**config.mk**
```make
export PLATFORM = asap7
export DESIGN_NAME = axis_stereo_arbiter
export DESIGN_NICKNAME = d
export VERILOG_FILES = /design/src/rtl/axis_stereo_arbiter.sv
export SDC_FILE = /design/constraint.sdc
export NUM_CORES = 1
export LEC_CHECK = 0
export ABC_AREA = 0
export BUFFER_PORTS_ARGS = -buffer_cell BUFx3_ASAP7_75t_R
export CELL_PAD_IN_SITES_DETAIL_PLACEMENT = 1
export CELL_PAD_IN_SITES_GLOBAL_PLACEMENT = 1
export CORE_MARGIN = 1
export CORE_UTILIZATION = 48
export CORNER = TC
export DETAILED_ROUTE_END_ITERATION = 10
export HOLD_SLACK_MARGIN = 2.0
export PLACE_DENSITY_LB_ADDON = 0.1
export RECOVER_POWER = 25
export SLEW_MARGIN = 15
export SYNTH_ARGS = -nofsm -noshare
export SYNTH_HDL_FRONTEND = slang
export SYNTH_SLANG_ARGS = --single-unit
export TNS_END_PERCENT = 1
```
**constraint.sdc**
```tcl
# times in ps, capacitances in fF
create_clock -name clk -period 630 [get_ports clk]
set_input_delay 94.5 -clock clk [delete_from_list [all_inputs] [get_ports clk]]
set_output_delay 94.5 -clock clk [all_outputs]
set_load 2 [all_outputs]
```
**src/rtl/axis_stereo_arbiter.sv**
```systemverilog
// axis_stereo_arbiter: packet-locked round-robin merge of left/right AXI-Stream sample channels
// Ports: s_l_axis_* / s_r_axis_* sample inputs, m_axis_* merged output with m_axis_tid source tag
// (0=left, 1=right), timeout_pulse strobes on a forced grant release, timeout_count saturates at 255.
// Define STEREO_PAIR_EN for strict L/R alternation; the default is work-conserving round-robin.
module axis_stereo_arbiter #(
  parameter int DATA_W   = 8,
  parameter int USER_W   = 1,
  parameter int HOLD_MAX = 255
) (
  input  logic              clk,
  input  logic              rst_n,
  input  logic [DATA_W-1:0] s_l_axis_tdata,
  input  logic              s_l_axis_tvalid,
  output logic              s_l_axis_tready,
  input  logic              s_l_axis_tlast,
  input  logic [USER_W-1:0] s_l_axis_tuser,
  input  logic [DATA_W-1:0] s_r_axis_tdata,
  input  logic              s_r_axis_tvalid,
  output logic              s_r_axis_tready,
  input  logic              s_r_axis_tlast,
  input  logic [USER_W-1:0] s_r_axis_tuser,
  output logic [DATA_W-1:0] m_axis_tdata,
  output logic              m_axis_tvalid,
  input  logic              m_axis_tready,
  output logic              m_axis_tlast,
  output logic [USER_W-1:0] m_axis_tuser,
  output logic              m_axis_tid,
  output logic              timeout_pulse,
  output logic [7:0]        timeout_count
);
  typedef enum logic [1:0] {IDLE, GRANT_L, GRANT_R} state_t;
  state_t            state_q;
  logic              last_q;
  logic [15:0]       hold_q;
  logic [DATA_W-1:0] data_q;
  logic [USER_W-1:0] user_q;
  logic              vld_q, tlast_q, tid_q, pulse_q;
  logic [7:0]        cnt_q;
  logic              out_free, sel_r, vld_x, last_x, acc, timeout, pick_r, pick_any;
  assign out_free        = !vld_q || m_axis_tready;
  assign s_l_axis_tready = state_q == GRANT_L && out_free;
  assign s_r_axis_tready = state_q == GRANT_R && out_free;
  assign sel_r   = state_q == GRANT_R;
  assign vld_x   = sel_r ? s_r_axis_tvalid : s_l_axis_tvalid;
  assign last_x  = sel_r ? s_r_axis_tlast : s_l_axis_tlast;
  assign acc     = (s_l_axis_tvalid && s_l_axis_tready) || (s_r_axis_tvalid && s_r_axis_tready);
  // only an empty granted source ages the grant; downstream backpressure never does
  assign timeout = state_q != IDLE && !vld_x && hold_q == 16'(HOLD_MAX - 1);
  assign pick_any = s_l_axis_tvalid || s_r_axis_tvalid;
`ifdef STEREO_PAIR_EN
  // strict alternation: a silent partner is granted anyway and released by the hold timer
  assign pick_r = !last_q;
`else
  assign pick_r = s_r_axis_tvalid && (!s_l_axis_tvalid || !last_q);
`endif
  always_ff @(posedge clk or negedge rst_n) begin
    if (!rst_n) begin
      state_q <= IDLE;
      last_q  <= 1'b1;
      hold_q  <= '0;
      data_q  <= '0;
      user_q  <= '0;
      vld_q   <= 1'b0;
      tlast_q <= 1'b0;
      tid_q   <= 1'b0;
      pulse_q <= 1'b0;
      cnt_q   <= '0;
    end else begin
      pulse_q <= timeout;
      if (timeout && cnt_q != 8'hff) cnt_q <= cnt_q + 8'd1;
      if (acc) begin
        data_q  <= sel_r ? s_r_axis_tdata : s_l_axis_tdata;
        user_q  <= sel_r ? s_r_axis_tuser : s_l_axis_tuser;
        tlast_q <= last_x;
        tid_q   <= sel_r;
        vld_q   <= 1'b1;
      end else if (m_axis_tready) vld_q <= 1'b0;
      if (state_q == IDLE) begin
        hold_q <= '0;
        if (pick_any) state_q <= pick_r ? GRANT_R : GRANT_L;
      end else if ((acc && last_x) || timeout) begin
        state_q <= IDLE;
        last_q  <= sel_r;
        hold_q  <= '0;
      end else if (acc) hold_q <= '0;
      else if (!vld_x) hold_q <= hold_q + 16'd1;
    end
  end
  assign m_axis_tdata  = data_q;
  assign m_axis_tvalid = vld_q;
  assign m_axis_tlast  = tlast_q;
  assign m_axis_tuser  = user_q;
  assign m_axis_tid    = tid_q;
  assign timeout_pulse = pulse_q;
  assign timeout_count = cnt_q;
endmodule

```
==> results of run 1 <==
metal layers:
layer  track usage  up-vias
M1               -      986
M2           0.198     1462
M3           0.162      139
M4          0.0184       33
M5          0.0272        0
M6               0        0
M7               0        -
layout make-up:
type / instances / area [um2]
Clock buffer: 7 / 0.773
Clock inverter: 1 / 0.102
Fill cell: 549 / 28.2
Inverter: 40 / 1.78
Multi-Input combinational cell: 159 / 16.8
Sequential cell: 40 / 15.2
Tap cell: 62 / 1.81
Tie cell: 40 / 1.75
Timing Repair Buffer: 47 / 4.10
worst max-delay path, delay by kind of cell (launching register included):
family                 cells  cell delay, ps
and+or+nand+nor            2              58
AOI/OAI and AO/OA          3             185
DFF                        1             124
buffers and inverters      1              39
path summary, 6_finish.rpt:
| path | from | to | cells after the start |
|---|---|---|---|
| min reg2reg | m_axis_tlast | m_axis_tlast | 1 |
| max | state_q[0] | hold_q[12] | 6 |
| min in group asynchronous | rst_n | timeout_count[3] | 1 |
| max in group asynchronous | rst_n | last_q | 1 |
| min | s_r_axis_tvalid | state_q[1] | 3 |
| max reg2reg | state_q[0] | hold_q[12] | 6 |
kinds of logic after synthesis:
group / count (synthesis) / share of synthesized area
AOI/OAI and AO/OA: 68 / 0.214
buffers and inverters: 49 / 0.0746
and+or+nand+nor: 81 / 0.226
xor gates and xnor gates: 10 / 0.0463
DFF: 40 / 0.438
other: 1 / 0.00126
report_power, final:
group / leakage [nW] / internal, mW / switching [mW]
combinational: 23.3 / 0.0766 / 0.0819
sequential: 6.72 / 0.0843 / 0.0216
clock: 1.08 / 0.0224 / 0.0263
synthesized netlist by cell type (7+ instances only):
master	n	area, um2
AO21x1	21	1.84
AND3x1	19	1.66
DFFASRHQNx1	40	15.2
INVx1	38	1.66
NAND2x1	15	1.31
OR3x1	13	1.14
OA21x2	13	1.33
OAI21x1	12	1.40
BUFx2	7	0.510
XNOR2x2	9	1.44
state kept, by name, summed over array words and instances, names as in the netlist:
name	count
timeout_count	8
m_axis_tvalid	1
m_axis_tlast	1
m_axis_tdata	8
timeout_pulse	1
m_axis_tuser	1
last_q	1
state_q	2
hold_q	16
m_axis_tid	1
stage by stage:
| step | setup WS (ps) | instances | hold slack [ps] | power (mW) |
|---|---|---|---|---|
| after global routing | 198 | 396 | 48.5 | 0.325 |
| after floorplan | 334 | 288 | 56.2 | 0.236 |
| after CTS | 218 | 396 | 49.2 | 0.314 |
| after detailed placement | 224 | 388 | 59.5 | 0.267 |
| after global placement | 227 | 388 | 59.4 | 0.265 |
| final | 212 | 396 | 51.1 | 0.313 |
==> results.toml, run 1 <==
[outcome]
status = "complete, no violations"

[floorplan]
num_io_pins = 48
die_area_um2 = 110
initial_core_util = 0.491
rows = 31
core_um2 = 70.5
die_x_um = 10.5
die_y_um = 10.5

[clock_network]
clk_pin_slew_ps = 41
cts_max_path_buffers = 2
cts_tree = "done"
cts_setup_buffers = 0
cts-root-buf = "BUFx2"
cts_sinks = 40
hold_buffers = 0
htreeDepth = 2
numCtsBuffers = 5
ctsResizeCount = 0
clk_latency_ps = 56

[worst_setup_path]
ff2ff_setup_slack_ps = 212
path_class = "flop to flop"
cp-start-kind = "flop"
cp_data_required_time_ps = 682
arrival_ps = 470
slowest_stage = "DFFASRHQNx1"
cp_cell_sequence = "INVx2, OR3x1, AO21x1, OA211x2, OAI21x1, NAND2x1"
slowest_delay_ps = 124
crit_path_max_fanout = 23
worstSetupEndpointType = "flop"

[global_route]
grt_max_degree = 41
grt_pass1_wl_mm = 1.17
grt_pass1_vias = 2493
grt_overflow = 0
track_usage = 0.0829

[timing]
slew_headroom = 0.393
fmax_mhz = 2390
worst_pin_slew_ps = 194
drv_slew = 0
rsz0062_at_grt = "no"
min_period_ps = 418
setup_violations = 0
finClkSkew_ps = 6.02
final_hold_viol_count = 0
setup_tns_ps = 0
timing.final.crit_share = 0.664

[pwr]
cellPowerDensity_mw_per_mm2 = 7400
p_leak_nw = 31.1
peakVddDrop_uv = 1880

[yosys]
synth_cell_types = 35
yosysSeqAreaShare = 0.438
synth_flop_cell = "DFFASRHQNx1"
netlist_area_um2 = 34.6
synthCells = 249
yosysWarnings = 1
ys_ff_latch = 40
synthArstFlopShare = 1.00
synth_area_per_cell_um2 = 0.139

[detailed_routing]
drtPass1Iterations = 2
wirelength_um = 720
wire_per_inst_um = 1.82
drt_iter0_markers = 32
final_antenna_net_count = 0
num_vias = 2620
wl_m3_um = 350
m4_length_um = 44
m2Wirelength_um = 296
routed_via_density = 6.62
drc_errors = 0
highest_layer = "M5"

[cells_and_area]
syn2layout_area_growth_pct = 22.2
stdcell_area_um2 = 42.3
diodes = 0
layout-drive-gt1-share = 0.293
layout_commonest_cell = "BUFx3"
post-route-util = 0.600
nNetsFinal = 358
mostFrequentLayoutCells = "BUFx3, DFFASRHQNx1, TIEHIx1"

[job]
drv_cap = 0

[hold_path]
hold_path_class = "input pin to flop"

[placed_design]
hpwl_um = 541
postPlaceCellArea_um2 = 41.4
gp_congestion = 0.530
io_buffers = 47
(Power assumes the default switching activity.)
==> run 2: changes to the inputs <==
--- a/config.mk
+++ b/config.mk
@@ -10,7 +10,7 @@
 export CELL_PAD_IN_SITES_DETAIL_PLACEMENT = 1
 export CELL_PAD_IN_SITES_GLOBAL_PLACEMENT = 1
 export CORE_MARGIN = 1
-export CORE_UTILIZATION = 48
+export CORE_UTILIZATION = 40
 export CORNER = TC
 export DETAILED_ROUTE_END_ITERATION = 10
 export HOLD_SLACK_MARGIN = 2.0
==> constraint.sdc (replaced) <==
# times in ps, capacitances in fF
create_clock -name clk -period 360 [get_ports clk]
set_input_delay 54 -clock clk [delete_from_list [all_inputs] [get_ports clk]]
set_output_delay 54 -clock clk [all_outputs]
set_load 2 [all_outputs]
==> run 2 against run 1 <==
  * Sequential share of layout area down 0.45 points
  * Clock power up 51%
  * Final cell count up 3.0%
  * Critical endpoint is now timeout_count[4]
==> results.toml, run 2 (synthesis gave the netlist of run 1 again) <==
[clock_network]
cts_tree = "done"
cts_max_path_buffers = 2
clk_latency_ps = 54
numCtsBuffers = 5
clk_pin_slew_ps = 38
hold_buffers = 0
cts_sinks = 40
cts-root-buf = "BUFx2"
htreeDepth = 2
cts_setup_buffers = 0
ctsResizeCount = 0

[floorplan]
initial_core_util = 0.408
die_area_um2 = 128
die_x_um = 11.3
num_io_pins = 48
rows = 34
die_y_um = 11.3
core_um2 = 84.8

[timing]
timing.final.crit_share = 0.885
fmax_mhz = 3140
slew_headroom = 0.419
drv_slew = 0
finClkSkew_ps = 5.22
setup_tns_ps = 0
worst_pin_slew_ps = 186
rsz0062_at_grt = "no"
final_hold_viol_count = 0
setup_violations = 0
min_period_ps = 318

[worst_setup_path]
crit_path_max_fanout = 7
reg2reg_to = "timeout_count[4]"
worstRegToRegCells = 6
cp-start-kind = "flop"
path_class = "flop to flop"
worstSetupEndpointType = "flop"
cp_data_required_time_ps = 398
ff2ff_setup_slack_ps = 42
arrival_ps = 357
r2r_start = "state_q[1]"

[placed_design]
dpl.cell_count = 400
postPlaceCellArea_um2 = 42.1
gp_congestion = 0.523
hpwl_um = 560
io_buffers = 47

[cells_and_area]
diodes = 0
stdcell_count = 408
largest_reg_flops = 16
num-fill-cells = 622
layout-drive-gt1-share = 0.306
stdcell_area_um2 = 42.8
layout_commonest_cell = "BUFx3"
syn2layout_area_growth_pct = 23.8
mostFrequentLayoutCells = "BUFx3, DFFASRHQNx1, TIEHIx1"
nNetsFinal = 364
largest_register = "hold_q"

[global_route]
grt_overflow = 0
grt_max_degree = 41
grt_pass1_wl_mm = 1.21
track_usage = 0.0742
grt_pass1_vias = 2544

[detailed_routing]
routed_via_density = 6.33
wirelength_um = 748
drc_errors = 0
drtPass1Iterations = 2
wire_per_inst_um = 1.83
num_vias = 2584
drt_iter0_markers = 52
final_antenna_net_count = 0

[pwr]
switching_power_mw = 0.228
seqPwrFrac = 0.320
total_power_mw = 0.550
p_leak_nw = 31.6
pwr-share-comb = 0.547
power.internal_mw = 0.322
clock_power_share = 0.134
cellPowerDensity_mw_per_mm2 = 12800
p_sw_frac = 0.415
peakVddDrop_uv = 3580

[hold_path]
hold_start = "s_r_axis_tvalid"
hold_path_class = "input pin to flop"
min_delay_path_depth = 3
hold_end = "state_q[1]"

[job]
drv_cap = 0

[outcome]
status = "complete, no violations"
-- run 2: changes by cell type in the layout (fill, tap and decap cells not counted), sizes merged --
cell	previous run	this run
BUF	54	60
-- run 2: metrics by stage --
| step | hold WS [ps] | util | worst slack, ps |
|---|---|---|---|
| floorplan | 27.3 | - | 63.9 |
| global placement | 58.4 | 0.497 | 55.2 |
| detailed placement | 61.0 | 0.497 | 52.6 |
| CTS | 11.3 | 0.506 | 43.8 |
| global route | 14.5 | 0.505 | 32.4 |
| finish | 17.0 | 0.505 | 41.5 |
-- run 2: cell type report --
class | count | area [um2] | share of cell area
clock buffer | 7 | 0.642 | 0.0150
clock inverter | 1 | 0.0729 | 0.00170
inverter | 40 | 1.78 | 0.0415
multi-input combinational | 159 | 16.8 | 0.393
sequential | 40 | 15.2 | 0.354
tap | 68 | 1.98 | 0.0463
tie | 40 | 1.75 | 0.0408
timing repair buffer | 53 | 4.62 | 0.108
-- run 2: worst max path at each step --
stage	startpoint	end
global placement	state_q[1]	timeout_count[2]
CTS	state_q[1]	s_r_axis_tready
detailed placement	state_q[1]	timeout_count[4]
finish	state_q[1]	timeout_count[4]
global route	state_q[1]	s_r_axis_tready
floorplan	hold_q[0]	hold_q[10]
-- run 2: metal layers --
metal | routed length, um | track usage | share of wire
M2 | 294 | 0.162 | 0.39
M3 | 371 | 0.160 | 0.50
M4 | 53 | 0.0191 | 0.071
M5 | 29 | 0.0194 | 0.039
M6 | 0 | 0 | 0
M7 | 0 | 0 | 0
-- run 2: worst max-delay path: stages, from the launching register on --
cell and delay, ps:
DFFASRHQNx1 97, NAND2x2 33, AND5x1 44, OA211x2 34, AND3x4 33, AND3x1 33, XNOR2x2 27
-- run 2: power by group through the flow --
stage / registers (mW) / logic (mW) / clock network [mW]
4_1_cts: 0.176 / 0.302 / 0.0754
3_5_place_dp: 0.180 / 0.301 / 0
2_1_floorplan: 0.173 / 0.241 / 0
5_1_grt: 0.178 / 0.317 / 0.0786
3_3_place_gp: 0.179 / 0.299 / 0
6_report: 0.176 / 0.301 / 0.0735
==> run 3: changes to the inputs <==
--- a/config.mk
+++ b/config.mk
@@ -12,10 +12,12 @@
 export CORE_MARGIN = 1
 export CORE_UTILIZATION = 40
 export CORNER = TC
+export CTS_CLUSTER_SIZE = 28
 export DETAILED_ROUTE_END_ITERATION = 10
 export HOLD_SLACK_MARGIN = 2.0
-export PLACE_DENSITY_LB_ADDON = 0.1
+export PLACE_DENSITY_LB_ADDON = 0.15
 export RECOVER_POWER = 25
+export REMOVE_ABC_BUFFERS = 1
 export SLEW_MARGIN = 15
 export SYNTH_ARGS = -nofsm -noshare
 export SYNTH_HDL_FRONTEND = slang
==> run 3 against run 2 <==
  * Critical path depth stayed put
  * Combinational power hardly changed
  * Hold slack worse by 1.5 ps
  * Clock skew is 0.30 ps lower
  * Via count increased by 0.85%
  * Clock power decreased by 3.3%
  * Setup slack improved by 9.5 ps
  * Utilization is essentially flat
  * Critical path type unchanged
  * Largest cell class unchanged
  * Highest routed layer unchanged
==> results.toml, run 3 (synthesis gave the netlist of run 1 again) <==
[outcome]
status = "complete, no violations"

[floorplan]
die_x_um = 11.3
initial_core_util = 0.408
core_um2 = 84.8
rows = 34
num_io_pins = 48
die_area_um2 = 128
die_y_um = 11.3

[hold_path]
hold_start = "s_r_axis_tvalid"
min_delay_path_depth = 3
hold_path_class = "input pin to flop"

[pwr]
p_leak_nw = 31.5
seqPwrFrac = 0.318
p_sw_frac = 0.413
clock_power_share = 0.130
pwr-share-comb = 0.552
cellPowerDensity_mw_per_mm2 = 12800
switching_power_mw = 0.225
power.internal_mw = 0.321
peakVddDrop_uv = 2910

[worst_setup_path]
cp-start-kind = "flop"
critical_path.startpoint = "state_q[1]"
path_class = "flop to flop"
cp_data_required_time_ps = 399
r2r_start = "state_q[1]"
slowest_stage = "DFFASRHQNx1"
slowest_delay_ps = 82
worstRegToRegCells = 6
arrival_ps = 348
worstSetupEndpointType = "flop"
crit_path_max_fanout = 6
cp_cell_sequence = "BUFx3, OR3x1, OA211x2, AND3x4, AND3x1, XNOR2x2"

[timing]
slew_headroom = 0.435
worst_slack_ps = 51.0
rsz0062_at_grt = "no"
finClkSkew_ps = 4.92
drv_slew = 0
timing.final.crit_share = 0.858
final_hold_viol_count = 0
fmax_mhz = 3240
setup_violations = 0
worst_pin_slew_ps = 181
min_period_ps = 309

[cells_and_area]
stdcell_area_um2 = 42.8
layout_commonest_cell = "BUFx3"
largest_register = "hold_q"
largest_reg_flops = 16
layout-drive-gt1-share = 0.306
syn2layout_area_growth_pct = 23.7
mostFrequentLayoutCells = "BUFx3, DFFASRHQNx1, TIEHIx1"
diodes = 0
post-route-util = 0.505
nNetsFinal = 364

[global_route]
grt_pass1_vias = 2499
track_usage = 0.0730
grt_max_degree = 41
grt_overflow = 0
grt_pass1_wl_mm = 1.18

[detailed_routing]
m4_length_um = 50
drt_iter0_markers = 36
wl_m3_um = 373
m2Wirelength_um = 297
drtPass1Iterations = 2
drc_errors = 0
num_vias = 2606
wirelength_um = 744
wire_per_inst_um = 1.82
final_antenna_net_count = 0
routed_via_density = 6.39

[placed_design]
io_buffers = 47
dp_slack_ps = 57.5
gp_congestion = 0.562
postPlaceCellArea_um2 = 42.1
hpwl_um = 560

[clock_network]
ctsResizeCount = 0
cts_sinks = 40
cts_max_path_buffers = 2
cts-root-buf = "BUFx2"
cts_setup_buffers = 0
numCtsBuffers = 5
htreeDepth = 2
clk_latency_ps = 54
cts_tree = "done"
hold_buffers = 0
clk_pin_slew_ps = 37

[job]
drv_cap = 0
[run 3: changes by cell type in the layout (fill, tap and decap cells not counted), sizes merged]
cell | before | now
BUF | 60 | 61
INV | 41 | 40
[run 3: power by group through the flow]
stage	clock, mW	sequential [mW]	combinational (mW)
floorplan	0	0.184	0.210
global placement	0	0.177	0.299
detailed placement	0	0.178	0.303
CTS	0.0730	0.174	0.304
global route	0.0770	0.176	0.317
finish	0.0711	0.174	0.301
[run 3: final cells by class]
| cell class | instances | area (um2) |
|---|---|---|
| Fill cell | 603 | 42.0 |
| Multi-Input combinational cell | 159 | 16.8 |
| Sequential cell | 40 | 15.2 |
| Timing Repair Buffer | 53 | 4.62 |
| Tap cell | 68 | 1.98 |
| Inverter | 40 | 1.78 |
| Tie cell | 40 | 1.75 |
| Clock buffer | 8 | 0.685 |
[run 3: metal layers]
| metal | GRT usage | share of wire | vias up |
|---|---|---|---|
| M1 | - | - | 998 |
| M2 | 0.165 | 0.40 | 1464 |
| M3 | 0.152 | 0.50 | 114 |
| M4 | 0.0210 | 0.067 | 30 |
| M5 | 0.0184 | 0.031 | 0 |
| M6 | 0 | 0 | 0 |
| M7 | 0 | 0 | - |
[run 3: worst paths after layout]
| kind | endpoint | slack [ps] |
|---|---|---|
| worst max-delay path | timeout_count[2] | 51 |
| worst min-delay path | state_q[1] | 15 |
| worst max register to register | timeout_count[2] | 51 |
| worst min register to register | m_axis_tlast | 56 |
| max in group asynchronous | last_q | 251 |
| min in group asynchronous | m_axis_tdata[7] | 29 |
[run 3: worst max-delay path: cells and delay by family, from the launching register on]
family | cells | cell delay (ps)
XOR/XNOR | 1 | 31
AND/OR/NAND/NOR | 3 | 97
AO/OA/AOI/OAI | 1 | 49
buffers and inverters | 1 | 34
flip-flops | 1 | 82
[run 3: per-stage QoR]
step	std cells	power (mW)	hold WS [ps]	TNS, ps
2_1_floorplan	279	0.394	27.3	-7.97
3_3_place_gp	400	0.477	58.1	0
3_5_place_dp	400	0.481	59.1	0
4_1_cts	408	0.551	11.0	0
5_1_grt	408	0.570	11.8	0
6_report	408	0.546	15.5	0
